This design was run with modified .lib files in place of the original ASAP7 PDK's. Gate delays, capacitances and power were changed (see the excerpt below), so these are not the results of the original ASAP7. The PDK's .lef, .gds and wire RC files are unchanged.

### src/rtl/shacore_pkg.sv
// Shared SHA-256 core definitions: word type, hash state layout and byte-swap helper.
package shacore_pkg;

  localparam int WORDS_PER_HASH = 8;

  typedef logic [31:0] word_t;

  typedef struct packed {
    word_t a;
    word_t b;
    word_t c;
    word_t d;
    word_t e;
    word_t f;
    word_t g;
    word_t h;
  } HashState;

  function automatic word_t bswap32(input word_t w);
    return {w[7:0], w[15:8], w[23:16], w[31:24]};
  endfunction

endpackage

### src/rtl/serial_target_check_word_le_step.sv
// One step of the serial H <= T comparison: byte-swap the incoming word and fold it
// into the running less-or-equal flag, lower words having already been folded in.
module word_le_step
  import shacore_pkg::*;
(
  input  word_t data,
  input  word_t target,
  input  logic  le_in,
  output logic  le_out
);

  word_t swapped;

  assign swapped = bswap32(data);
  // A higher word decides outright; equality defers to the lower words' verdict.
  assign le_out  = (swapped < target) | ((swapped == target) & le_in);

endmodule

### src/rtl/serial_target_check.sv
// Consumes a serialized SHA-256 state, compares the byte-swapped 256-bit hash against
// a captured difficulty target and reports hit/nonce once per hash, plus a hit counter.
module serial_target_check
  import shacore_pkg::*;
#(
  parameter int WORDS = WORDS_PER_HASH,
  parameter int LEAD  = 1
) (
  input  logic               clk,
  input  logic               rst,
  input  logic               start_i,
  input  logic [31:0]        nonce_i,
  input  logic [WORDS*32-1:0] target_i,
  input  logic [31:0]        data_i,
  output logic               busy_o,
  output logic               result_valid_o,
  output logic               hit_o,
  output logic [31:0]        nonce_o,
  output logic [15:0]        hits_o
);

  localparam int IW = $clog2(WORDS);
  localparam int LW = (LEAD > 2) ? $clog2(LEAD) : 1;

  typedef enum logic [1:0] {
    S_IDLE,
    S_LEAD,
    S_COLLECT,
    S_DONE
  } state_t;

  state_t              state_q, state_n;
  logic [IW-1:0]       idx_q, idx_n;
  logic [LW-1:0]       lead_q, lead_n;
  logic                le_q, le_n, le_step;
  logic [WORDS*32-1:0] target_q, target_n;
  logic [31:0]         nonce_cap_q, nonce_cap_n;
  logic                busy_n, valid_n, hit_n;
  logic [31:0]         nonce_out_n;
  logic [15:0]         hits_n;

  word_le_step u_step (
    .data   (data_i),
    .target (target_q[{idx_q, 5'd0} +: 32]),
    .le_in  (le_q),
    .le_out (le_step)
  );

  always_comb begin
    // NOTE: every signal gets a default first so no path through the case leaves it
    // unassigned, which would otherwise infer a latch.
    state_n     = state_q;
    idx_n       = idx_q;
    lead_n      = lead_q;
    le_n        = le_q;
    target_n    = target_q;
    nonce_cap_n = nonce_cap_q;
    hit_n       = hit_o;
    nonce_out_n = nonce_o;
    hits_n      = hits_o;

    if (start_i) begin
      // A start in any state aborts whatever is in flight and begins afresh.
      target_n    = target_i;
      nonce_cap_n = nonce_i;
      idx_n       = '0;
      le_n        = 1'b1;
      lead_n      = LW'(LEAD - 2);
      state_n     = (LEAD > 1) ? S_LEAD : S_COLLECT;
    end else begin
      case (state_q)
        S_IDLE: ;
        S_LEAD: begin
          if (lead_q == '0) state_n = S_COLLECT;
          else              lead_n  = lead_q - 1'b1;
        end
        S_COLLECT: begin
          le_n = le_step;
          if (idx_q == IW'(WORDS - 1)) begin
            state_n     = S_DONE;
            hit_n       = le_step;
            nonce_out_n = nonce_cap_q;
            if (le_step && hits_o != 16'hFFFF) hits_n = hits_o + 16'd1;
          end else begin
            idx_n = idx_q + 1'b1;
          end
        end
        S_DONE:  state_n = S_IDLE;
        default: state_n = S_IDLE;
      endcase
    end

    // Outputs are decoded from the next state so they leave the design as flops.
    busy_n  = (state_n == S_LEAD) || (state_n == S_COLLECT);
    valid_n = (state_n == S_DONE);
  end

  always_ff @(posedge clk) begin
    // NOTE: non-blocking assignments make every flop sample pre-edge values, so the
    // order of these statements does not matter.
    if (rst) begin
      state_q        <= S_IDLE;
      idx_q          <= '0;
      lead_q         <= '0;
      le_q           <= 1'b0;
      target_q       <= '0;
      nonce_cap_q    <= '0;
      busy_o         <= 1'b0;
      result_valid_o <= 1'b0;
      hit_o          <= 1'b0;
      nonce_o        <= '0;
      hits_o         <= '0;
    end else begin
      state_q        <= state_n;
      idx_q          <= idx_n;
      lead_q         <= lead_n;
      le_q           <= le_n;
      target_q       <= target_n;
      nonce_cap_q    <= nonce_cap_n;
      busy_o         <= busy_n;
      result_valid_o <= valid_n;
      hit_o          <= hit_n;
      nonce_o        <= nonce_out_n;
      hits_o         <= hits_n;
    end
  end

endmodule

### config.mk
export PLATFORM = asap7
export DESIGN_NAME = serial_target_check
export DESIGN_NICKNAME = d
export VERILOG_FILES = /design/src/rtl/shacore_pkg.sv /design/src/rtl/serial_target_check_word_le_step.sv /design/src/rtl/serial_target_check.sv
export SDC_FILE = /design/constraint.sdc
export NUM_CORES = 1
export LEC_CHECK = 0
export BUFFER_PORTS_ARGS = -buffer_cell BUFx4_ASAP7_75t_R
export CAP_MARGIN = 5
export CORE_UTILIZATION = 57
export CORNER = TC
export DETAILED_ROUTE_END_ITERATION = 7
export GPL_ROUTABILITY_DRIVEN = 0
export PLACE_DENSITY = 0.93
export SLEW_MARGIN = 5
export SYNTH_ARGS = -nofsm -noshare
export SYNTH_HDL_FRONTEND = slang
export SYNTH_SLANG_ARGS = --single-unit
export TC_NLDM_LIB_FILES = /design/modified/asap7sc7p5t_AO_RVT_TT_nldm_211120.lib /design/modified/asap7sc7p5t_INVBUF_RVT_TT_nldm_220122.lib /design/modified/asap7sc7p5t_OA_RVT_TT_nldm_211120.lib /design/modified/asap7sc7p5t_SIMPLE_RVT_TT_nldm_211120.lib /design/modified/asap7sc7p5t_SEQ_RVT_TT_nldm_220123.lib
### constraint.sdc
# times in ps, capacitances in fF
create_clock -name clk -period 710 [get_ports clk]
set_clock_uncertainty 15 [all_clocks]
set_input_delay 106.5 -clock clk [delete_from_list [all_inputs] [get_ports clk]]
set_output_delay 106.5 -clock clk [all_outputs]
set_load 5 [all_outputs]
### asap7_excerpts/config.mk
# Some lines of asap7/config.mk
# A value set with ?= is a default, which the design's own settings replace.
export DONT_USE_CELLS          = *x1p*_ASAP7* *xp*_ASAP7*
export DONT_USE_CELLS          += SDF* ICG*
export IO_PLACER_H             ?= M4
export IO_PLACER_V             ?= M5
export PLACE_DENSITY ?= 0.60
export MIN_ROUTING_LAYER       ?= M2
export MIN_CLK_ROUTING_LAYER   ?= M4
export MAX_ROUTING_LAYER       ?= M7
### asap7_excerpts/tech.lef
# Some lines of asap7/lef/asap7_tech_1x_201209.lef
LAYER M1
  TYPE ROUTING ;
  DIRECTION VERTICAL ;
  PITCH 0.036 ;
  WIDTH 0.018 ;
END M1
LAYER M2
  TYPE ROUTING ;
  DIRECTION HORIZONTAL ;
  WIDTH 0.018 ;
  PITCH 0.045 0.036 ;
END M2
LAYER M3
  TYPE ROUTING ;
  DIRECTION VERTICAL ;
  PITCH 0.036 ;
  WIDTH 0.018 ;
END M3
LAYER M4
  TYPE ROUTING ;
  DIRECTION HORIZONTAL ;
  PITCH 0.048 ;
  WIDTH 0.024 ;
END M4
LAYER M5
  TYPE ROUTING ;
  DIRECTION VERTICAL ;
  PITCH 0.048 ;
  WIDTH 0.024 ;
END M5
LAYER M6
  TYPE ROUTING ;
  DIRECTION HORIZONTAL ;
  PITCH 0.064 ;
  WIDTH 0.032 ;
END M6
LAYER M7
  TYPE ROUTING ;
  DIRECTION VERTICAL ;
  PITCH 0.064 ;
  WIDTH 0.032 ;
  TYPE ROUTING ;
  DIRECTION VERTICAL ;
END M7
# Some lines of asap7/lef/asap7sc7p5t_28_R_1x_220121a.lef
SITE asap7sc7p5t
  CLASS CORE ;
  SIZE 0.054 BY 0.270 ;
END asap7sc7p5t
### asap7_excerpts/setRC.tcl
# Some lines of asap7/setRC.tcl
# kohm/um and fF/um, for estimates until the routed wires are extracted.
set_layer_rc -layer M2 -resistance 4.62311E-02 -capacitance 1.84542E-01
set_layer_rc -layer M3 -resistance 3.63251E-02 -capacitance 1.53955E-01
set_layer_rc -layer M4 -resistance 2.03083E-02 -capacitance 1.89434E-01
set_layer_rc -layer M5 -resistance 1.93005E-02 -capacitance 1.71593E-01
set_layer_rc -layer M6 -resistance 1.18619E-02 -capacitance 1.76146E-01
set_layer_rc -layer M7 -resistance 1.25311E-02 -capacitance 1.47030E-01
set_wire_rc -signal -resistance 3.23151E-02 -capacitance 1.73323E-01
set_wire_rc -clock -resistance 5.13971E-02 -capacitance 1.44549E-01
### asap7_excerpts/modified/cells.lib
/* modified .lib (not the original values) */
/* An excerpt, not the whole library; the values are the modified ones that the flow read. Cells:
   for some kinds of gate, the type with the most instances after synthesis of the first run. It
   also covers part of the worst setup path after synthesis of the first run. Some of that path's
   arcs have their delay table, with only the index points near the path's slews and loads. Of an
   arc's conditions, only those that set its delay on the path are kept. Further tables are
   examples, with their first few index points only. Units and nominal conditions, the same in each
   file, are given once. Other cells, attributes and tables are omitted. */
/* /design/modified/asap7sc7p5t_AO_RVT_TT_nldm_211120.lib (modified) */
library (asap7sc7p5t_AO_RVT_TT_nldm_211120) {
  delay_model : table_lookup;
  capacitive_load_unit (1,ff);
  leakage_power_unit : "1pW";
  time_unit : "1ps";
  voltage_unit : "1V";
  input_threshold_pct_fall : 50;
  input_threshold_pct_rise : 50;
  nom_voltage : 0.7;
  output_threshold_pct_fall : 50;
  output_threshold_pct_rise : 50;
  slew_lower_threshold_pct_fall : 10;
  slew_lower_threshold_pct_rise : 10;
  slew_upper_threshold_pct_fall : 90;
  slew_upper_threshold_pct_rise : 90;
  lu_table_template (delay_template_7x7_x1) {
    variable_1 : input_net_transition;
    variable_2 : total_output_net_capacitance;
  }
  cell (AO21x1_ASAP7_75t_R) {
    area : 0.08748;
    leakage_power () {
      value : 145.6;
    }
    pin (Y) {
      direction : output;
      function : "(A1 * A2) + (B)";
      max_capacitance : 46.08;
    }
    pin (A1) {
      direction : input;
      capacitance : 0.539344;
    }
    pin (A2) {
      direction : input;
      capacitance : 0.552919;
    }
    pin (B) {
      direction : input;
      capacitance : 0.553615;
    }
  }
  cell (AO33x2_ASAP7_75t_R) {
    area : 0.1458;
    pin (Y) {
      direction : output;
      function : "(A1 * A2 * A3) + (B1 * B2 * B3)";
      max_capacitance : 92.16;
      timing () {
        related_pin : "B2";
        timing_sense : positive_unate;
        timing_type : combinational;
        when : "(A1 * A2 * !A3 * B1 * B3)";
        cell_rise (delay_template_7x7_x1) {
          index_1 ("20, 40");
          index_2 ("1.44, 2.88, 5.76");
          values ( \
            "31.9123, 36.3604, 43.6078", \
            "36.2699, 40.7526, 47.984" \
          );
        }
      }
    }
    pin (A1) {
      direction : input;
      capacitance : 0.477906;
    }
    pin (A2) {
      direction : input;
      capacitance : 0.416097;
    }
    pin (A3) {
      direction : input;
      capacitance : 0.4483;
    }
    pin (B1) {
      direction : input;
      capacitance : 0.509683;
    }
    pin (B2) {
      direction : input;
      capacitance : 0.453851;
    }
    pin (B3) {
      direction : input;
      capacitance : 0.474363;
    }
  }
}
/* /design/modified/asap7sc7p5t_INVBUF_RVT_TT_nldm_220122.lib (modified) */
library (asap7sc7p5t_INVBUF_RVT_TT_nldm_211120) {
  lu_table_template (delay_template_7x7_x1) {
    variable_1 : input_net_transition;
    variable_2 : total_output_net_capacitance;
  }
  cell (BUFx2_ASAP7_75t_R) {
    area : 0.0729;
    leakage_power () {
      value : 151.433;
    }
    pin (Y) {
      direction : output;
      function : "A";
      max_capacitance : 92.16;
    }
    pin (A) {
      direction : input;
      capacitance : 0.528936;
    }
  }
  cell (BUFx6f_ASAP7_75t_R) {
    area : 0.1458;
    pin (Y) {
      direction : output;
      function : "A";
      max_capacitance : 184.32;
      timing () {
        related_pin : "A";
        timing_sense : positive_unate;
        timing_type : combinational;
        cell_rise (delay_template_7x7_x1) {
          index_1 ("10, 20, 40");
          index_2 ("2.88, 5.76, 11.52, 23.04");
          values ( \
            "21.3459, 24.4873, 30.0235, 40.3541", \
            "25.6432, 28.7719, 34.285, 44.6064", \
            "32.1234, 35.3479, 40.9217, 51.2946" \
          );
        }
      }
    }
    pin (A) {
      direction : input;
      capacitance : 1.19084;
    }
  }
  cell (INVx1_ASAP7_75t_R) {
    area : 0.04374;
    leakage_power () {
      value : 102.318;
    }
    pin (Y) {
      direction : output;
      function : "!A";
      max_capacitance : 46.08;
    }
    pin (A) {
      direction : input;
      capacitance : 0.458747;
    }
  }
  cell (INVx3_ASAP7_75t_R) {
    area : 0.0729;
    pin (Y) {
      direction : output;
      function : "!A";
      max_capacitance : 92.16;
      timing () {
        related_pin : "A";
        timing_sense : negative_unate;
        timing_type : combinational;
        cell_fall (delay_template_7x7_x1) {
          index_1 ("20, 40");
          index_2 ("1.44, 2.88, 5.76, 11.52");
          values ( \
            "7.0443, 9.22975, 12.5751, 18.0103", \
            "9.15734, 12.1986, 16.7917, 23.6531" \
          );
        }
      }
    }
    pin (A) {
      direction : input;
      capacitance : 1.30748;
    }
  }
}
/* /design/modified/asap7sc7p5t_OA_RVT_TT_nldm_211120.lib (modified) */
library (asap7sc7p5t_OA_RVT_TT_nldm_211120) {
  lu_table_template (delay_template_7x7_x1) {
    variable_1 : input_net_transition;
    variable_2 : total_output_net_capacitance;
  }
  power_lut_template (power_template_7x7_x1) {
    variable_1 : input_transition_time;
    variable_2 : total_output_net_capacitance;
  }
  cell (OA211x2_ASAP7_75t_R) {
    area : 0.11664;
    leakage_power () {
      value : 242.422;
    }
    pin (Y) {
      direction : output;
      function : "(A1 * B * C) + (A2 * B * C)";
      max_capacitance : 92.16;
      timing () {
        related_pin : "A2";
        timing_sense : positive_unate;
        timing_type : combinational;
        cell_rise (delay_template_7x7_x1) {
          index_1 ("20, 40");
          index_2 ("1.44, 2.88");
          values ( \
            "28.791, 32.7931", \
            "34.1839, 38.1324" \
          );
        }
      }
      internal_power () {
        related_pin : "C";
        when : "(!A1 * A2 * B)";
        rise_power (power_template_7x7_x1) {
          index_1 ("5, 10, 20");
          index_2 ("1.44, 2.88");
          values ( \
            "0.103997, 0.107413", \
            "0.102908, 0.106401", \
            "0.102132, 0.105357" \
          );
        }
      }
    }
    pin (A1) {
      direction : input;
      capacitance : 0.390474;
    }
    pin (A2) {
      direction : input;
      capacitance : 0.413526;
    }
    pin (B) {
      direction : input;
      capacitance : 0.31505;
    }
    pin (C) {
      direction : input;
      capacitance : 0.323563;
    }
  }
}
/* /design/modified/asap7sc7p5t_SIMPLE_RVT_TT_nldm_211120.lib (modified) */
library (asap7sc7p5t_SIMPLE_RVT_TT_nldm_211120) {
  lu_table_template (delay_template_7x7_x1) {
    variable_1 : input_net_transition;
    variable_2 : total_output_net_capacitance;
  }
  power_lut_template (power_template_7x7_x1) {
    variable_1 : input_transition_time;
    variable_2 : total_output_net_capacitance;
  }
  cell (AND2x2_ASAP7_75t_R) {
    area : 0.08748;
    leakage_power () {
      value : 160.271;
    }
    pin (Y) {
      direction : output;
      function : "(A * B)";
      max_capacitance : 92.16;
      timing () {
        related_pin : "A";
        timing_sense : positive_unate;
        timing_type : combinational;
        cell_rise (delay_template_7x7_x1) {
          index_1 ("5, 10, 20");
          index_2 ("1.44, 2.88");
          values ( \
            "17.267, 20.451", \
            "18.3433, 21.5178", \
            "20.3947, 23.5637" \
          );
        }
      }
    }
    pin (A) {
      direction : input;
      capacitance : 0.386661;
    }
    pin (B) {
      direction : input;
      capacitance : 0.421058;
    }
  }
  cell (MAJx2_ASAP7_75t_R) {
    area : 0.13122;
    leakage_power () {
      value : 410.98;
    }
    pin (Y) {
      direction : output;
      function : "(A * B) + (A * C) + (B * C)";
      max_capacitance : 92.16;
      timing () {
        related_pin : "A";
        timing_sense : positive_unate;
        timing_type : combinational;
        cell_rise (delay_template_7x7_x1) {
          index_1 ("5, 10, 20");
          index_2 ("1.44, 2.88, 5.76");
          values ( \
            "27.9123, 32.8653, 41.275", \
            "29.8124, 34.7555, 43.1648", \
            "33.9788, 38.9025, 47.3108" \
          );
        }
      }
    }
    pin (A) {
      direction : input;
      capacitance : 0.507975;
    }
    pin (B) {
      direction : input;
      capacitance : 0.958553;
    }
    pin (C) {
      direction : input;
      capacitance : 0.815159;
    }
  }
  cell (NAND2x1_ASAP7_75t_R) {
    area : 0.08748;
    leakage_power () {
      value : 140.503;
    }
    pin (Y) {
      direction : output;
      function : "(!A) + (!B)";
      max_capacitance : 46.08;
      timing () {
        related_pin : "B";
        timing_sense : negative_unate;
        timing_type : combinational;
        cell_rise (delay_template_7x7_x1) {
          index_1 ("10, 20, 40");
          index_2 ("0.72, 1.44, 2.88");
          values ( \
            "14.1252, 18.3044, 26.4688", \
            "18.4987, 23.3241, 31.4856", \
            "24.7085, 31.2921, 41.5418" \
          );
        }
      }
      internal_power () {
        related_pin : "B";
        rise_power (power_template_7x7_x1) {
          index_1 ("5, 10, 20");
          index_2 ("0.72, 1.44");
          values ( \
            "0.158994, 0.165319", \
            "0.152739, 0.157694", \
            "0.146551, 0.150322" \
          );
        }
      }
    }
    pin (A) {
      direction : input;
      capacitance : 0.891165;
    }
    pin (B) {
      direction : input;
      capacitance : 0.891298;
    }
  }
  cell (NOR2x1_ASAP7_75t_R) {
    area : 0.08748;
    leakage_power () {
      value : 126.377;
    }
    pin (Y) {
      direction : output;
      function : "(!A * !B)";
      max_capacitance : 46.08;
    }
    pin (A) {
      direction : input;
      capacitance : 0.921251;
    }
    pin (B) {
      direction : input;
      capacitance : 0.935806;
    }
  }
  cell (NOR3x1_ASAP7_75t_R) {
    area : 0.16038;
    pin (Y) {
      direction : output;
      function : "(!A * !B * !C)";
      max_capacitance : 46.08;
      timing () {
        related_pin : "C";
        timing_sense : negative_unate;
        timing_type : combinational;
        cell_fall (delay_template_7x7_x1) {
          index_1 ("10, 20, 40");
          index_2 ("0.72, 1.44, 2.88");
          values ( \
            "19.9904, 23.8522, 31.3284", \
            "25.1244, 29.0224, 36.3612", \
            "33.8661, 38.6509, 47.0058" \
          );
        }
      }
    }
    pin (A) {
      direction : input;
      capacitance : 1.21057;
    }
    pin (B) {
      direction : input;
      capacitance : 1.17595;
    }
    pin (C) {
      direction : input;
      capacitance : 1.13638;
    }
  }
  cell (OR3x1_ASAP7_75t_R) {
    area : 0.08748;
    leakage_power () {
      value : 184.731;
    }
    pin (Y) {
      direction : output;
      function : "(A) + (B) + (C)";
      max_capacitance : 46.08;
    }
    pin (A) {
      direction : input;
      capacitance : 0.455462;
    }
    pin (B) {
      direction : input;
      capacitance : 0.425858;
    }
    pin (C) {
      direction : input;
      capacitance : 0.426078;
    }
  }
  cell (OR4x1_ASAP7_75t_R) {
    area : 0.10206;
    pin (Y) {
      direction : output;
      function : "(A) + (B) + (C) + (D)";
      max_capacitance : 46.08;
      timing () {
        related_pin : "D";
        timing_sense : positive_unate;
        timing_type : combinational;
        cell_fall (delay_template_7x7_x1) {
          index_1 ("20, 40, 80");
          index_2 ("1.44, 2.88");
          values ( \
            "57.1528, 65.7951", \
            "61.6072, 70.2058", \
            "68.1888, 77.1283" \
          );
        }
      }
    }
    pin (A) {
      direction : input;
      capacitance : 0.459055;
    }
    pin (B) {
      direction : input;
      capacitance : 0.424928;
    }
    pin (C) {
      direction : input;
      capacitance : 0.421788;
    }
    pin (D) {
      direction : input;
      capacitance : 0.436769;
    }
  }
  cell (XNOR2x2_ASAP7_75t_R) {
    area : 0.16038;
    leakage_power () {
      value : 272.018;
    }
    pin (Y) {
      direction : output;
      function : "(A * B) + (!A * !B)";
      max_capacitance : 92.16;
      timing () {
        related_pin : "A";
        timing_sense : positive_unate;
        timing_type : combinational;
        when : "B";
        cell_rise (delay_template_7x7_x1) {
          index_1 ("5, 10");
          index_2 ("1.44, 2.88");
          values ( \
            "24.802, 28.9877", \
            "26.1096, 30.2948" \
          );
        }
      }
    }
    pin (A) {
      direction : input;
      capacitance : 0.81703;
    }
    pin (B) {
      direction : input;
      capacitance : 0.789892;
    }
  }
}
/* /design/modified/asap7sc7p5t_SEQ_RVT_TT_nldm_220123.lib (modified) */
library (asap7sc7p5t_SEQ_RVT_TT_nldm_220123) {
  lu_table_template (delay_template_7x7) {
    variable_1 : input_net_transition;
    variable_2 : total_output_net_capacitance;
  }
  power_lut_template (passive_power_template_7x1) {
    variable_1 : input_transition_time;
  }
  cell (DFFHQNx1_ASAP7_75t_R) {
    area : 0.2916;
    leakage_power () {
      value : 273.387;
    }
    pin (QN) {
      direction : output;
      function : "IQN";
      max_capacitance : 46.08;
      timing () {
        related_pin : "CLK";
        timing_sense : non_unate;
        timing_type : rising_edge;
        cell_rise (delay_template_7x7) {
          index_1 ("5, 10");
          index_2 ("1.44, 2.88");
          values ( \
            "52.2761, 60.2918", \
            "54.0246, 62.0421" \
          );
        }
      }
    }
    pin (CLK) {
      direction : input;
      capacitance : 0.465241;
      internal_power () {
        when : "(!D * !QN)";
        fall_power (passive_power_template_7x1) {
          index_1 ("5, 10");
          values ( \
            "0.401686, 0.399284" \
          );
        }
      }
    }
    pin (D) {
      direction : input;
      capacitance : 0.547646;
    }
    ff (IQN,IQNN) {
      clocked_on : "CLK";
      next_state : "!D";
    }
  }
}
(results with the modified .lib)
Word level (Yosys, flattened, before mapping)
Index checks and enable logic that the tools add are counted.
{"block": "op_classes", "add_sub_neg": 3, "order_cmp": 1, "eq_ne": 9, "shifts": 1, "mux": 9, "bitwise": 4, "reduce_logical": 8}
{"op": "$shiftx 256x9->32", "count": 1}
{"op": "$eq 32x32->1", "count": 1}
{"op": "$lt 32x32->1", "count": 1}
{"op": "$add 16x1->16 const B", "count": 1}
{"op": "$ne 16x16->1 const B", "count": 1}
{"op": "$eq 2x2->1 const B", "count": 4}
{"op": "$mux 2", "count": 3}
{"op": "$pmux 2 s3", "count": 1}
{"op": "$mux 1", "count": 5}
{"op": "$eq 2x1->1 const B", "count": 2}
{"op": "$reduce_and 4->1", "count": 1}
{"op": "$reduce_bool 2->1", "count": 2}
{"op": "$add 3x1->3 const B", "count": 1}
{"op": "$eq 3x3->1 const B", "count": 1}
{"op": "$reduce_and 3->1", "count": 1}
{"op": "$not 1->1", "count": 2}
{"op": "$reduce_and 2->1", "count": 1}
{"op": "$reduce_or 2->1", "count": 1}
{"op": "$and 1x1->1", "count": 1}
{"op": "$logic_and 1x1->1", "count": 1}
{"op": "$logic_or 1x1->1", "count": 1}
{"op": "$or 1x1->1", "count": 1}
{"op": "$sub 1x1->1 const B", "count": 1}
{"block": "totals", "regBits": 346, "inputBits": 323, "output_inout_bits": 51, "word_cells": 46}

Logic depth before layout (Yosys ltp)
Gate-level depths: netlist of the first run.
{"block": "logic_depth", "word_depth": 6, "mapped_depth": 17, "mapped_depth_nobuf": 11}

Modules after synthesis
Synthesis of the first run repeated with hierarchy kept, for this count alone.
{"block": "unflattened", "cells_unflattened": 2228, "hier_area_um2": 267.995}
{"mod": "serial_target_check", "n_inst": 1, "cells_each": 2099, "area_each_um2": 254.363, "seq_area_each_um2": 100.894}
{"mod": "word_le_step", "n_inst": 1, "cells_each": 129, "area_each_um2": 13.632, "seq_area_each_um2": 0.000}

Worst setup path after synthesis of the first run
No wires, ideal clock.
{"block": "synth_path", "kind": "flip-flop to flip-flop", "start": "reg idx_q[0]", "end": "reg hits_o[10]", "setup_time_ps": 17.2, "arrival_time_ps": 569.8, "required_time_ps": 677.8, "path_slack_ps": 108.0, "path_stages_with_launch": 17, "n_path_buf": 5, "cell_sequence": "DFFHQNx1 BUFx6f INVx3 BUFx6f NAND2x1 AO33x2 NOR3x1 OR4x1 OR5x1 OR5x1 NAND2x1 OA211x2 BUFx6f BUFx3 AO21x1 OA211x2 BUFx3"}
{"block": "synth_between", "elab_chain_cells": 6, "elab_cells_between_ends": 8, "classes_between": "1 x order compare; 2 x eq/ne; 1 x shift; 2 x bitwise; 2 x reduce/logical"}
{"element": "start: declaration", "line": "serial_target_check.sv:33", "rtl": "logic [IW-1:0] idx_q, idx_n;"}
{"element": "start signal: assignment", "line": "serial_target_check.sv:115", "rtl": "idx_q <= idx_n;"}
{"element": "branches (longest 5 deep; another with $lt 32x32->1)"}
{"element": "$reduce_and 4->1 (no line) (*)"}
{"element": "end signal: assignment", "line": "serial_target_check.sv:124", "rtl": "hits_o <= hits_n;"}
{"element": "end: declaration", "line": "serial_target_check.sv:19", "rtl": "output logic [15:0] hits_o"}
Mark *: on every way between the ends.
A chain may end at the register's enable or synchronous reset.

Worst setup path in the final report of the first run
{"block": "layout_path", "start": "reg idx_q[1]", "end": "reg hits_o[8]"}
The elaborated chain is that of the path after synthesis.

Use of the excerpt's cells after synthesis of the first run
{"lib_cell": "NAND2x1", "count": 498, "area_um2": 43.565}
{"lib_cell": "BUFx2", "count": 459, "area_um2": 33.461}
{"lib_cell": "OA211x2", "count": 401, "area_um2": 46.773}
{"lib_cell": "DFFHQNx1", "count": 346, "area_um2": 100.894}
{"lib_cell": "INVx1", "count": 154, "area_um2": 6.736}
{"lib_cell": "OR3x1", "count": 38, "area_um2": 3.324}
{"lib_cell": "AO21x1", "count": 34, "area_um2": 2.974}
{"lib_cell": "AND2x2", "count": 27, "area_um2": 2.362}
{"lib_cell": "AO33x2", "count": 22, "area_um2": 3.208}
{"lib_cell": "NOR2x1", "count": 15, "area_um2": 1.312}
{"lib_cell": "XNOR2x2", "count": 12, "area_um2": 1.925}
{"lib_cell": "MAJx2", "count": 9, "area_um2": 1.181}
{"lib_cell": "NOR3x1", "count": 8, "area_um2": 1.283}
{"lib_cell": "OR4x1", "count": 7, "area_um2": 0.714}
{"lib_cell": "BUFx6f", "count": 4, "area_um2": 0.583}
{"lib_cell": "INVx3", "count": 1, "area_um2": 0.073}
{"lib_cell": "types not in the excerpt (23)", "count": 121, "area_um2": 13.953}
{"lib_cell": "all cells", "count": 2156, "area_um2": 264.321}

Worst setup path after synthesis of the first run, arc by arc
No wires, ideal clock.
{"block": "synth_launch", "kind": "flip-flop to flip-flop", "launch_clk_at_ps": 0.0}
{"lib_cell": "DFFHQNx1", "pins": "CLK to QN", "edges": "rise to rise", "in_slew_ps": 0.0, "output_load_fF": 2.44, "arc_delay_ps": 56.1}
{"lib_cell": "BUFx6f", "pins": "A to Y", "edges": "rise to rise", "in_slew_ps": 33.7, "output_load_fF": 9.35, "arc_delay_ps": 36.7}
{"lib_cell": "INVx3", "pins": "A to Y", "edges": "rise to fall", "in_slew_ps": 24.1, "output_load_fF": 4.65, "arc_delay_ps": 12.1}
{"lib_cell": "BUFx6f", "pins": "A to Y", "edges": "fall to fall", "in_slew_ps": 13.4, "output_load_fF": 8.55, "arc_delay_ps": 29.9}
{"lib_cell": "NAND2x1", "pins": "B to Y", "edges": "fall to rise", "in_slew_ps": 18.8, "output_load_fF": 0.45, "arc_delay_ps": 16.2}
{"lib_cell": "AO33x2", "pins": "B2 to Y", "edges": "rise to rise", "in_slew_ps": 21.7, "output_load_fF": 1.55, "arc_delay_ps": 32.6}
{"lib_cell": "NOR3x1", "pins": "C to Y", "edges": "rise to fall", "in_slew_ps": 16.8, "output_load_fF": 1.25, "arc_delay_ps": 26.3}
{"lib_cell": "OR4x1", "pins": "D to Y", "edges": "fall to fall", "in_slew_ps": 29.6, "output_load_fF": 2.42, "arc_delay_ps": 65.1}
{"lib_cell": "OR5x1", "pins": "C to Y", "edges": "fall to fall", "in_slew_ps": 33.7, "output_load_fF": 0.92, "arc_delay_ps": 65.6}
{"lib_cell": "OR5x1", "pins": "B to Y", "edges": "fall to fall", "in_slew_ps": 23.2, "output_load_fF": 0.89, "arc_delay_ps": 59.3}
{"lib_cell": "NAND2x1", "pins": "B to Y", "edges": "fall to rise", "in_slew_ps": 22.9, "output_load_fF": 0.88, "arc_delay_ps": 20.5}
{"lib_cell": "OA211x2", "pins": "A2 to Y", "edges": "rise to rise", "in_slew_ps": 21.5, "output_load_fF": 1.19, "arc_delay_ps": 28.5}
{"lib_cell": "BUFx6f", "pins": "A to Y", "edges": "rise to rise", "in_slew_ps": 12.8, "output_load_fF": 4.30, "arc_delay_ps": 24.1}
{"lib_cell": "BUFx3", "pins": "A to Y", "edges": "rise to rise", "in_slew_ps": 13.9, "output_load_fF": 5.92, "arc_delay_ps": 32.8}
{"lib_cell": "AO21x1", "pins": "A1 to Y", "edges": "rise to rise", "in_slew_ps": 27.9, "output_load_fF": 0.32, "arc_delay_ps": 18.8}
{"lib_cell": "OA211x2", "pins": "B to Y", "edges": "rise to rise", "in_slew_ps": 8.1, "output_load_fF": 0.62, "arc_delay_ps": 24.3}
{"lib_cell": "BUFx3", "pins": "A to Y", "edges": "rise to rise", "in_slew_ps": 11.2, "output_load_fF": 0.55, "arc_delay_ps": 20.8}
{"block": "synth_capture", "arrival_time_ps": 569.8, "required_time_ps": 677.8, "path_slack_ps": 108.0}

(results with the modified .lib)
==> results of run 1 <==
logic make-up (layout without fill, tap and decap cells):
| family | after synthesis | after routing | share of synthesized area |
|---|---|---|---|
| buffers and inverters | 636 | 587 | 0.161 |
| and+or+nand+nor | 635 | 635 | 0.216 |
| AOI/OAI and AO/OA | 517 | 517 | 0.229 |
| DFF | 346 | 346 | 0.382 |
| xor gates and xnor gates | 13 | 13 | 0.00789 |
| adders and majority gates | 9 | 9 | 0.00447 |
cells in the mapped netlist (3+ instances only):
cell,count
NOR3x1_ASAP7_75t_R,8
AO21x1_ASAP7_75t_R,34
BUFx2_ASAP7_75t_R,459
AO33x2_ASAP7_75t_R,22
AND5x1_ASAP7_75t_R,4
OAI21x1_ASAP7_75t_R,12
AND2x2_ASAP7_75t_R,27
AO221x1_ASAP7_75t_R,3
NAND3x1_ASAP7_75t_R,6
NOR2x1_ASAP7_75t_R,15
AND3x1_ASAP7_75t_R,16
AOI21x1_ASAP7_75t_R,19
DFFHQNx1_ASAP7_75t_R,346
AND4x1_ASAP7_75t_R,5
OA211x2_ASAP7_75t_R,401
NAND2x1_ASAP7_75t_R,498
OA21x2_ASAP7_75t_R,13
OR5x1_ASAP7_75t_R,4
OR4x1_ASAP7_75t_R,7
BUFx3_ASAP7_75t_R,16
OR2x2_ASAP7_75t_R,6
BUFx6f_ASAP7_75t_R,4
XNOR2x2_ASAP7_75t_R,12
MAJx2_ASAP7_75t_R,9
OR3x1_ASAP7_75t_R,38
INVx1_ASAP7_75t_R,154
how the worst max path moves through the flow:
stage                     slack, ps             startpoint  depth (start not counted)                       to
after floorplan                 108  idx_q[0]$_SDFFE_PP0P_                         16  hits_o[10]$_SDFFE_PP0P_
after global placement            3  idx_q[1]$_SDFFE_PP0P_                         11  hits_o[12]$_SDFFE_PP0P_
after detailed placement        -13  idx_q[1]$_SDFFE_PP0P_                         11  hits_o[12]$_SDFFE_PP0P_
after CTS                         4  idx_q[1]$_SDFFE_PP0P_                         11   hits_o[8]$_SDFFE_PP0P_
after global routing              2  idx_q[0]$_SDFFE_PP0P_                         12  hits_o[12]$_SDFFE_PP0P_
final                            13  idx_q[1]$_SDFFE_PP0P_                         12   hits_o[8]$_SDFFE_PP0P_
what timing repair did:
| item | 4_1_cts | 5_1_grt |
|---|---|---|
| setup endpoints to repair | 6 | 7 |
| gates resized for setup | 1 | 2 |
| setup buffers | 0 | 0 |
metrics by stage:
stage	setup slack (ps)	util
2_1_floorplan	108	-
3_5_place_dp	-12.8	0.599
6_report	13.0	0.618
4_1_cts	3.80	0.618
5_1_grt	2.24	0.618
3_3_place_gp	3.08	0.598
sequential cells by signal, summed over array words and instances (netlist names):
signal          count
hit_o               1
lead_q              1
nonce_o            32
idx_q               3
le_q                1
target_q          256
busy_o              1
hits_o             16
nonce_cap_q        32
state_q             2
result_valid_o      1
worst register-to-register path: cells and delay by family, from the launching register on:
| family | cells | stage delay [ps] |
|---|---|---|
| buffers and inverters | 1 | 55 |
| AND/OR/NAND/NOR | 6 | 330 |
| flip-flops | 1 | 91 |
| AO/OA/AOI/OAI | 5 | 197 |
area by class of cell:
class | instances | area, um2
Sequential cell | 346 | 101
Multi-Input combinational cell | 1174 | 121
Clock inverter | 14 | 2.11
Fill cell | 2131 | 175
Inverter | 156 | 6.97
Tap cell | 158 | 4.61
Clock buffer | 22 | 6.74
Timing Repair Buffer | 395 | 41.1
where the power goes:
group          switching [uW]  internal [uW]  total [uW]
clock                     208            167         375
combinational            82.0           92.2         174
sequential               26.2            425         451
total                     316            684        1000
placed cells by master (no fill, tap or decap), types with 8 or more instances in the layout:
master	n
AND2x2_ASAP7_75t_R	27
MAJx2_ASAP7_75t_R	9
XNOR2x2_ASAP7_75t_R	12
OAI21x1_ASAP7_75t_R	12
NAND2x1_ASAP7_75t_R	498
AOI21x1_ASAP7_75t_R	19
NOR2x1_ASAP7_75t_R	14
NOR3x1_ASAP7_75t_R	8
BUFx16f_ASAP7_75t_R	18
OA211x2_ASAP7_75t_R	401
OA21x2_ASAP7_75t_R	13
BUFx4_ASAP7_75t_R	373
AO21x1_ASAP7_75t_R	34
AO33x2_ASAP7_75t_R	22
BUFx3_ASAP7_75t_R	13
OR3x1_ASAP7_75t_R	38
INVx1_ASAP7_75t_R	154
AND3x1_ASAP7_75t_R	16
DFFHQNx1_ASAP7_75t_R	344
routing by layer:
metal  track usage  vias to the layer above
M5          0.0353                        4
M2           0.266                     9544
M3           0.255                     1393
M6               0                        2
M7               0                        -
M4          0.0494                      207
M1               -                     6852
==> impl_summary.log, run 1 <==
[metrics] M4 wire len: 868 um
[metrics] post-synthesis register bit count: 346
[metrics] final hold violation count: 0
[metrics] shortest clock period the worst path allows after layout: 697 ps
[metrics] crit path max fanout: 25
[metrics] endpoint kind of the worst setup timing path: register
[metrics] CP top delay family: simple AND/OR/NAND/NOR gates
[metrics] Async SR Flop Fraction: 0
[metrics] fraction of post-synthesis cell area in the top cell type by area: 0.382
[metrics] DR vias: 18,002
[metrics] Area growth syn-to-layout: 7.21%
[metrics] Area after DPL: 274 um2
[metrics] cell at the root of the clock tree: BUFx8_ASAP7_75t_R
[metrics] area of the placeable core: 458 um2
[metrics] Worst-path clk slew: 24 ps
[metrics] capture instance of the worst register-to-register path: hits_o[8]$_SDFFE_PP0P_
[metrics] cell area after technology mapping: 264 um2
[metrics] Design Area, Final: 283 um2
[metrics] TritonCTS buffer count: 20
[metrics] violated checks: slew limit
[metrics] total routing resource utilization after global routing: 0.124
[metrics] highest metal layer with signal wires: M7
[metrics] hpwl dp: 4.53 mm
[metrics] initial detailed-routing violation count: 549
[metrics] sequential share of the synthesized area: 0.382
[metrics] number of detailed-routing iterations run before antenna repair: 4
[metrics] max-slew violation count: 47
[metrics] hold path cells: 2
[metrics] count of buffers from port buffering: 373
[metrics] WP buf/inv: 1
[metrics] maximum VDD drop: 0.00309 V
[metrics] dominant cell type by count on the critical path: OA211x2_ASAP7_75t_R
[metrics] sinks on the clock net: 346
[metrics] cell depth of the worst flop-to-flop path: 12
[metrics] result of the run: finished with violations
[metrics] total length of routed wires: 5.92 mm
[metrics] Die H: 23.5 um
[metrics] Design Power: 1000 uW
[metrics] Diodes inserted: 0
[metrics] max-cap check violation count: 0
[metrics] beginning of the worst hold path: target_i[247]
[metrics] net count reported at finish: 2,416
[metrics] Hold Slack: 11.4 ps
[metrics] total routed wire length on the M2 layer: 1.87 mm
[metrics] Critical Path Source Type: register
[metrics] crit-path cells: BUFx3 -> AND2x2 -> OA211x2 -> AOI21x1 -> AOI21x1 -> OR4x1 -> OR5x1 -> OR5x1 -> NAND2x1 -> OA211x2 -> NAND2x1 -> OA211x2
[metrics] CP required: 807 ps
[metrics] Worst slew margin: -0.0388
[metrics] number of buffers inserted by hold repair at cts: 0
[metrics] setup tns final: 0 ps
[metrics] clock buffer depth: 3
[metrics] worst path arrival time: 794 ps
[metrics] fraction of layout cells with a size suffix above 1: 0.442
[metrics] final-report setup violation count: 0
[metrics] Main synth FF type: DFFHQNx1_ASAP7_75t_R
[metrics] largest cells by area after synthesis: DFFHQNx1_ASAP7_75t_R (38%), OA211x2_ASAP7_75t_R (18%), NAND2x1_ASAP7_75t_R (16%)
[metrics] Period Utilization, post-route: 0.982
[metrics] delay of the slowest cell on the worst path: 91 ps
[metrics] starting utilization of the core area: 0.577
[metrics] internal reg-to-reg setup slack: 13 ps
[metrics] number of design rule violations left after detail routing: 0
[metrics] overall die area: 554 um2
[metrics] FF-to-FF Start: idx_q[1]$_SDFFE_PP0P_
[metrics] sum of overflow across all layers after global routing: 0
[metrics] worst setup path class: register to register
[metrics] clock insertion delay at the later pin of the skew report: 123 ps
[metrics] Leakage Power: 0.334 uW
[metrics] maximum level of the CTS H-tree: 1
[metrics] hold endpoint: target_q[247]$_SDFFE_PP0P_
[metrics] pwr dens: 3530 nW/um2
[metrics] Die W: 23.5 um
[metrics] per-cell via count in the routed design: 7.95
[metrics] unrepaired setup endpoints after global routing: false
[metrics] via count of the first global-routing pass: 16,510
[metrics] transition time of the tightest slew-check pin: 332 ps
[metrics] first-pass GRT wire length: 8.85 mm
[metrics] number of distinct library cell variants in the gate-level netlist after synthesis: 39
[metrics] warnings from Yosys: 1
[metrics] Post-DRT Antenna Nets: 0
[metrics] timing-limited maximum frequency: 1.43 GHz
[metrics] standard cell with the maximum stage delay on the critical path: DFFHQNx2_ASAP7_75t_R
[metrics] I/O pin total: 374
[metrics] largest net degree at the start of global routing: 194
[metrics] post-placement cell count: 2,229
[metrics] Synth area leader: DFFHQNx1_ASAP7_75t_R
[metrics] Hold Path Class: primary input to register
[metrics] number of nets produced by synthesis: 2,479
[metrics] wire per inst: 2.61 um
[metrics] cells after synthesis: 2,156
[metrics] TritonCTS clock tree: done
[metrics] Avg Cell Area, Syn: 0.123 um2
[metrics] count of non-filler cells in the finished layout: 2,265
[metrics] total number of placement rows: 79
[metrics] total M3 wirelength after detailed routing: 2.90 mm
(Power assumes the default switching activity.)
==> inputs of run 2 (changes only) <==
Settings changed: SYNTH_HIERARCHICAL from default to 1, SYNTH_MINIMUM_KEEP_SIZE from default to 0.
(results with the modified .lib)
==> impl_summary.log, run 2 <==
[metrics] worst path setup slack after routing: 45.2 ps (+32.2 ps)
[metrics] sequential share of the synthesized area: 0.376 (-0.00523)
[metrics] Synth area leader: DFFHQNx1_ASAP7_75t_R
[metrics] overall die area: 561 um2 (+1.3%)
[metrics] final hold violation count: 0 (unchanged)
[metrics] Main synth FF type: DFFHQNx1_ASAP7_75t_R
[metrics] cells after synthesis: 2,228 (+3.3%)
[metrics] WP buf/inv: 2 (+1)
[metrics] first-pass GRT wire length: 9.02 mm (+1.9%)
[metrics] sinks on the clock net: 346 (unchanged)
[metrics] highest-count cells in the layout ignoring fill and taps: OA211x2_ASAP7_75t_R (431), NAND2x1_ASAP7_75t_R (425), BUFx4_ASAP7_75t_R (373)
[metrics] cell depth of the worst flop-to-flop path: 14 (+2)
[metrics] Commonest cells post-synth: BUFx2_ASAP7_75t_R (458), OA211x2_ASAP7_75t_R (431), NAND2x1_ASAP7_75t_R (425), DFFHQNx1_ASAP7_75t_R (346), INVx1_ASAP7_75t_R (226)
[metrics] unrepaired setup endpoints after global routing: false
[metrics] Die H: 23.7 um (+0.63%)
[metrics] cts repair resizes: 0 (-1)
[metrics] leading cell type in the layout, fill and taps excluded: OA211x2_ASAP7_75t_R
[metrics] post-synthesis register bit count: 346 (unchanged)
[metrics] total length of routed wires: 6.08 mm (+2.7%)
[metrics] Hold Path Class: primary input to register
[metrics] hpwl dp: 4.62 mm (+1.9%)
[metrics] standard cell with the maximum stage delay on the critical path: DFFHQNx3_ASAP7_75t_R
[metrics] CP required: 796 ps (-11 ps)
[metrics] Worst Setup Slack post-DPL: 52.7 ps (+65.5 ps)
[metrics] Async SR Flop Fraction: 0 (unchanged)
[metrics] worst setup path class: register to register
[metrics] TritonCTS buffer count: 19 (-5.0%)
[metrics] number of nets produced by synthesis: 2,551 (+2.9%)
[metrics] I/O pin total: 374 (unchanged)
[metrics] internal reg-to-reg setup slack: 45 ps (+32 ps)
[metrics] net switching power: 304 uW (-3.9%)
[metrics] pwr dens: 3360 nW/um2 (-4.7%)
[metrics] setup tns final: 0 ps (unchanged)
[metrics] TritonCTS clock tree: done
[metrics] sum of overflow across all layers after global routing: 0 (unchanged)
[metrics] warnings from Yosys: 33 (+32)
[metrics] internal portion of total power: 656 uW (-4.2%)
[metrics] cell area after technology mapping: 268 um2 (+1.4%)
[metrics] timing-limited maximum frequency: 1.50 GHz (+4.8%)
[metrics] beginning of the worst hold path: rst
[metrics] wire per inst: 2.61 um (-0.20%)
[metrics] Die W: 23.7 um (+0.63%)
[metrics] fraction of post-synthesis cell area in the top cell type by area: 0.376 (-0.00523)
[metrics] final standard cell utilization of the core: 0.610 (-0.00805)
[metrics] Avg Cell Area, Syn: 0.120 um2 (-1.9%)
[metrics] largest net degree at the start of global routing: 177 (-8.8%)
[metrics] switching share of total power: 0.316 (+0.000647)
[metrics] biggest regs: target_q x256, nonce_cap_q x32, nonce_o x32
[metrics] transition time of the tightest slew-check pin: 306 ps (-26.6 ps)
[metrics] worst path arrival time: 751 ps (-43 ps)
[metrics] hold endpoint: hits_o[15]$_SDFFE_PP0P_
[metrics] capture instance of the worst register-to-register path: hits_o[12]$_SDFFE_PP0P_
[metrics] combinational share of power: 0.182 (+0.008)
[metrics] total number of placement rows: 80 (+1.3%)
[metrics] number of distinct library cell variants in the gate-level netlist after synthesis: 39 (unchanged)
[metrics] dominant cell type by count on the critical path: OA211x2_ASAP7_75t_R
[metrics] portion of total power attributed to sequential cells: 0.469 (+0.018)
[metrics] Worst-path clk slew: 24 ps (about the same)
[metrics] fraction of layout cells with a size suffix above 1: 0.452 (+0.00953)
[metrics] Post-DRT Antenna Nets: 0 (unchanged)
[metrics] via count of the first global-routing pass: 16,779 (+1.6%)
[metrics] starting utilization of the core area: 0.573 (-0.00361)
[metrics] maximum VDD drop: 0.00286 V (-7.3%)
[metrics] most repeated cell in the gate-level netlist after synthesis: BUFx2_ASAP7_75t_R
[metrics] endpoint kind of the worst setup timing path: register
[metrics] Area growth syn-to-layout: 6.48%
[metrics] hold path cells: 2 (unchanged)
[metrics] clock buffer depth: 3 (unchanged)
[metrics] crit-path cells: BUFx24 -> OA211x2 -> OR3x1 -> OA21x2 -> XNOR2x1 -> OA211x2 -> OA211x2 -> NAND3x1 -> OA221x2 -> OA31x2 -> INVx1 -> OR4x1 -> XNOR2x2 -> AND2x2
[metrics] crit path max fanout: 127 (+410%)
[metrics] clock insertion delay at the later pin of the skew report: 124 ps (about the same)
[metrics] number of design rule violations left after detail routing: 0 (unchanged)
[metrics] total routing resource utilization after global routing: 0.126 (+0.00190)
[metrics] cell at the root of the clock tree: BUFx8_ASAP7_75t_R
[metrics] final-report setup violation count: 0 (unchanged)
[metrics] area of the placeable core: 468 um2 (+2.0%)
[metrics] Diodes inserted: 0 (unchanged)
[metrics] CP top delay family: compound AO/OA/AOI/OAI gates
[metrics] result of the run: finished, final reports clean
[metrics] Top reg by flops: target_q
[metrics] clock network power share: 0.350 (-0.025)
[metrics] Critical Path Source Type: register
[metrics] count of buffers from port buffering: 373 (unchanged)
[metrics] max-cap check violation count: 0 (unchanged)
[metrics] Leakage Power: 0.347 uW (+3.7%)
[metrics] initial detailed-routing violation count: 734 (+34%)
[metrics] DR vias: 18,341 (+1.9%)
[metrics] Design Area, Final: 285 um2 (+0.70%)
[metrics] delay of the slowest cell on the worst path: 79 ps (-12 ps)
[metrics] number of detailed-routing iterations run before antenna repair: 4 (unchanged)
[metrics] FF-to-FF Start: idx_q[0]$_SDFFE_PP0P_
[metrics] largest cells by area after synthesis: DFFHQNx1_ASAP7_75t_R (38%), OA211x2_ASAP7_75t_R (19%), NAND2x1_ASAP7_75t_R (14%)
[metrics] Area after DPL: 278 um2 (+1.3%)
[metrics] per-cell via count in the routed design: 7.87 (-1.0%)
[metrics] Worst slew margin: 0.0442 (+0.0830)
[metrics] maximum level of the CTS H-tree: 1 (unchanged)
[metrics] net count reported at finish: 2,482 (+2.7%)
[metrics] max-slew violation count: 0 (-100%)
[metrics] Period Utilization, post-route: 0.936 (-0.0454)
[metrics] shortest clock period the worst path allows after layout: 665 ps (-32.2 ps)
[metrics] max FFs per register: 256 (unchanged)
run 2: cell count changes in the layout (fill, tap and decap cells not counted), sizes merged, moves of 22 or more:
cell   delta
INV      +72
NAND2    -73
OAI21    +23
AO33     -22
OA21     +28
OA211    +30
OR2      +30
run 2: worst max-delay path by stage:
stage               cells past startpoint                  start  slack, ps                      end
finish                                 14  idx_q[0]$_SDFFE_PP0P_         45  hits_o[12]$_SDFFE_PP0P_
global route                           14  idx_q[0]$_SDFFE_PP0P_         20  hits_o[12]$_SDFFE_PP0P_
CTS                                    15  idx_q[0]$_SDFFE_PP0P_         39   hits_o[6]$_SDFFE_PP0P_
detailed placement                     14  idx_q[0]$_SDFFE_PP0P_         53   hits_o[0]$_SDFFE_PP0P_
global placement                       14  idx_q[0]$_SDFFE_PP0P_         63   hits_o[0]$_SDFFE_PP0P_
floorplan                              18  idx_q[0]$_SDFFE_PP0P_         85   hits_o[8]$_SDFFE_PP0P_
run 2: stage by stage:
stage / std cells / power [uW] / hold slack [ps]
final: 2331 / 960 / 6.45
after global routing: 2331 / 986 / 2.49
after CTS: 2329 / 958 / 4.95
after detailed placement: 2296 / 637 / 40.5
after global placement: 2296 / 634 / 37.9
after floorplan: 2228 / 604 / 35.5
run 2: power by group through the flow:
stage	logic (uW)	clock network (uW)	registers (uW)
2_1_floorplan	143	0	461
3_3_place_gp	169	0	465
3_5_place_dp	171	0	466
4_1_cts	172	335	450
5_1_grt	183	352	452
6_report	174	336	450
run 2: cell families after synthesis:
logic type                 synth area share
buffers and inverters                 0.171
AOI/OAI and AO/OA                     0.252
and+or+nand+nor                       0.185
DFF                                   0.376
xor gates and xnor gates             0.0140
adders and majority gates           0.00196
run 2: timing repair:
action	in CTS	in global routing
setup endpoints to repair	0	10
hold buffers	0	0
setup buffers	0	2
run 2: area by class of cell:
class                           count  area [um2]
Fill cell                        2163         182
Multi-Input combinational cell   1170         121
Sequential cell                   346         101
Timing Repair Buffer              396        41.5
Inverter                          226        9.99
Clock buffer                       19        5.66
Tap cell                          160        4.67
Clock inverter                     14        1.44
run 2: per-layer routing:
layer  track usage  vias to the layer above  wire length (um)
M4          0.0575                      245               858
M5          0.0361                        0               306
M2           0.269                     9743              1990
M6               0                        0                 0
M1               -                     6979                 -
M7               0                        -                 0
M3           0.253                     1374              2920
==> inputs of run 3 (changes only) <==
Settings changed: CORE_UTILIZATION 57 to 62, PLACE_DENSITY 0.93 to 0.95.
Clock period 710 ps to 780 ps, I/O delays scaled along.
(results with the modified .lib)
==> impl_summary.log, run 3 (synthesized netlist as in run 2, its figures left out) <==
[metrics] CP top delay family: compound AO/OA/AOI/OAI gates
[metrics] starting utilization of the core area: 0.630 (+0.0569)
[metrics] portion of total power attributed to sequential cells: 0.451 (-0.018)
[metrics] area of the placeable core: 426 um2 (-9.0%)
[metrics] clock network power share: 0.353 (+0.003)
[metrics] Period Utilization, post-route: 0.912 (-0.0240)
[metrics] CP Depth: 14 (unchanged)
[metrics] result of the run: finished, final reports clean
[metrics] clock buffer depth: 3 (unchanged)
[metrics] Die W: 22.8 um (-3.8%)
[metrics] count of buffers from port buffering: 373 (unchanged)
[metrics] Hold Path Class: primary input to register
[metrics] maximum level of the CTS H-tree: 2 (+1)
[metrics] worst path arrival time: 818 ps (+67 ps)
[metrics] Hold Slack: 10.1 ps (+3.63 ps)
[metrics] final hold violation count: 0 (unchanged)
[metrics] crit-path cells: INVx1 -> OA211x2 -> OR3x1 -> OA21x2 -> XNOR2x1 -> OA211x2 -> OA211x2 -> NAND3x1 -> OA221x2 -> OA31x2 -> INVx1 -> AOI211x1 -> XNOR2x2 -> AND2x2
[metrics] maximum VDD drop: 0.00154 V (-46%)
[metrics] launch point of the critical path: idx_q[0]$_SDFFE_PP0P_
[metrics] DR vias: 19,951 (+8.8%)
[metrics] Critical Path Source Type: register
[metrics] capture instance of the worst register-to-register path: hits_o[0]$_SDFFE_PP0P_
[metrics] Die H: 22.8 um (-3.8%)
[metrics] cts repair resizes: 0 (unchanged)
[metrics] hpwl dp: 4.53 mm (-1.9%)
[metrics] max FFs per register: 256 (unchanged)
[metrics] switching share of total power: 0.318 (+0.00163)
[metrics] setup tns final: 0 ps (unchanged)
[metrics] WP buf/inv: 2 (unchanged)
[metrics] net count reported at finish: 2,754 (+11%)
[metrics] final-report setup violation count: 0 (unchanged)
[metrics] crit path max fanout: 39 (-69%)
[metrics] Area growth syn-to-layout: 13.4%
[metrics] Diodes inserted: 0 (unchanged)
[metrics] wire per inst: 2.56 um (-1.7%)
[metrics] Worst-path clk slew: 21 ps (-3 ps)
[metrics] max-slew violation count: 0 (unchanged)
[metrics] internal portion of total power: 621 uW (-5.3%)
[metrics] total routing resource utilization after global routing: 0.137 (+0.0107)
[metrics] sum of overflow across all layers after global routing: 0 (unchanged)
[metrics] transition time of the tightest slew-check pin: 283 ps (-22.8 ps)
[metrics] clock insertion delay at the later pin of the skew report: 137 ps (+13 ps)
[metrics] internal reg-to-reg setup slack: 68 ps (+23 ps)
[metrics] TritonCTS clock tree: done
[metrics] worst setup path class: register to register
[metrics] initial detailed-routing violation count: 765 (+4.2%)
[metrics] number of design rule violations left after detail routing: 0 (unchanged)
[metrics] endpoint kind of the worst setup timing path: register
[metrics] Worst slew margin: 0.115 (+0.0711)
[metrics] capturing instance or port of the critical path: hits_o[0]$_SDFFE_PP0P_
[metrics] sinks on the clock net: 346 (unchanged)
[metrics] cell at the root of the clock tree: BUFx4_ASAP7_75t_R
[metrics] leading cell type in the layout, fill and taps excluded: OA211x2_ASAP7_75t_R
[metrics] total number of placement rows: 76 (-5.0%)
[metrics] pwr dens: 3000 nW/um2 (-11%)
[metrics] Leakage Power: 0.363 uW (+4.9%)
[metrics] TritonCTS buffer count: 41 (+22)
[metrics] fill count: 1,796 (-17%)
[metrics] shortest clock period the worst path allows after layout: 712 ps (+46.8 ps)
[metrics] number of detailed-routing iterations run before antenna repair: 4 (unchanged)
[metrics] cell depth of the worst flop-to-flop path: 14 (unchanged)
[metrics] max-cap check violation count: 0 (unchanged)
[metrics] FF-to-FF Start: idx_q[0]$_SDFFE_PP0P_
[metrics] net switching power: 290 uW (-4.6%)
[metrics] I/O pin total: 374 (unchanged)
[metrics] combinational share of power: 0.196 (+0.014)
[metrics] unrepaired setup endpoints after global routing: false
[metrics] per-cell via count in the routed design: 7.65 (-2.8%)
[metrics] Top reg by flops: target_q
[metrics] timing-limited maximum frequency: 1.41 GHz (-6.6%)
[metrics] Post-DRT Antenna Nets: 0 (unchanged)
[metrics] dominant cell type by count on the critical path: OA211x2_ASAP7_75t_R
[metrics] delay of the slowest cell on the worst path: 97 ps (+18 ps)
[metrics] fraction of layout cells with a size suffix above 1: 0.513 (+0.0610)
[metrics] biggest regs: target_q x256, nonce_cap_q x32, nonce_o x32
[metrics] standard cell with the maximum stage delay on the critical path: DFFHQNx3_ASAP7_75t_R
[metrics] via count of the first global-routing pass: 16,900 (+0.72%)
[metrics] CP required: 886 ps (+90 ps)
[metrics] total length of routed wires: 6.69 mm (+10%)
[metrics] overall die area: 519 um2 (-7.4%)
[metrics] largest net degree at the start of global routing: 216 (+22%)
[metrics] highest-count cells in the layout ignoring fill and taps: OA211x2_ASAP7_75t_R (431), NAND2x1_ASAP7_75t_R (425), BUFx4_ASAP7_75t_R (378)
[metrics] first-pass GRT wire length: 8.93 mm (-0.95%)
run 3: cell types whose count changed in the layout (fill, tap and decap cells not counted), sizes merged:
cell,delta
BUF,+272
CKINVDC,-2
INV,+16
run 3: layout make-up:
class | count | area (um2) | area share
Clock buffer | 41 | 6.81 | 0.0224
Clock inverter | 28 | 1.55 | 0.00509
Inverter | 226 | 9.99 | 0.0329
Multi-Input combinational cell | 1170 | 121 | 0.399
Sequential cell | 346 | 101 | 0.332
Tap cell | 152 | 4.43 | 0.0146
Timing Repair Buffer | 646 | 59.0 | 0.194
run 3: what timing repair did:
action	in CTS	in global routing
endpoints found under the hold margin	1	256
hold buffers	1	256
setup buffers	0	0
run 3: routing by layer:
| layer | vias to the layer above | track usage | wire length, um |
|---|---|---|---|
| M3 | 1627 | 0.267 | 3310 |
| M2 | 10454 | 0.293 | 2080 |
| M6 | 0 | 0 | 0 |
| M5 | 4 | 0.0465 | 378 |
| M4 | 329 | 0.0644 | 922 |
| M1 | 7537 | - | - |
| M7 | - | 0 | 0 |
run 3: worst min-delay path by stage:
stage                            start                    endpoint  slack [ps]  depth (start not counted)
2_1_floorplan  hits_o[15]$_SDFFE_PP0P_     hits_o[15]$_SDFFE_PP0P_          36                          1
3_3_place_gp   hits_o[15]$_SDFFE_PP0P_     hits_o[15]$_SDFFE_PP0P_          38                          1
3_5_place_dp   hits_o[15]$_SDFFE_PP0P_     hits_o[15]$_SDFFE_PP0P_          40                          1
4_1_cts                   target_i[60]   target_q[60]$_SDFFE_PP0P_           1                          2
5_1_grt                  target_i[136]  target_q[136]$_SDFFE_PP0P_          -2                          2
6_report                 target_i[136]  target_q[136]$_SDFFE_PP0P_          10                          2
run 3: metrics by stage:
stage	instance area (um2)	setup WS [ps]	utilization	total power [uW]	instances
2_1_floorplan	268	155	-	550	2228
3_3_place_gp	277	94.4	0.651	575	2283
3_5_place_dp	277	80.3	0.651	579	2283
4_1_cts	285	82.6	0.670	886	2353
5_1_grt	304	53.7	0.714	938	2609
6_report	304	68.4	0.714	911	2609
run 3: power by group through the flow:
| stage | sequential [uW] | combinational (uW) | clock (uW) |
|---|---|---|---|
| after CTS | 410 | 156 | 320 |
| after global routing | 412 | 187 | 339 |
| final | 411 | 179 | 322 |
| after floorplan | 420 | 130 | 0 |
| after detailed placement | 424 | 155 | 0 |
| after global placement | 423 | 152 | 0 |
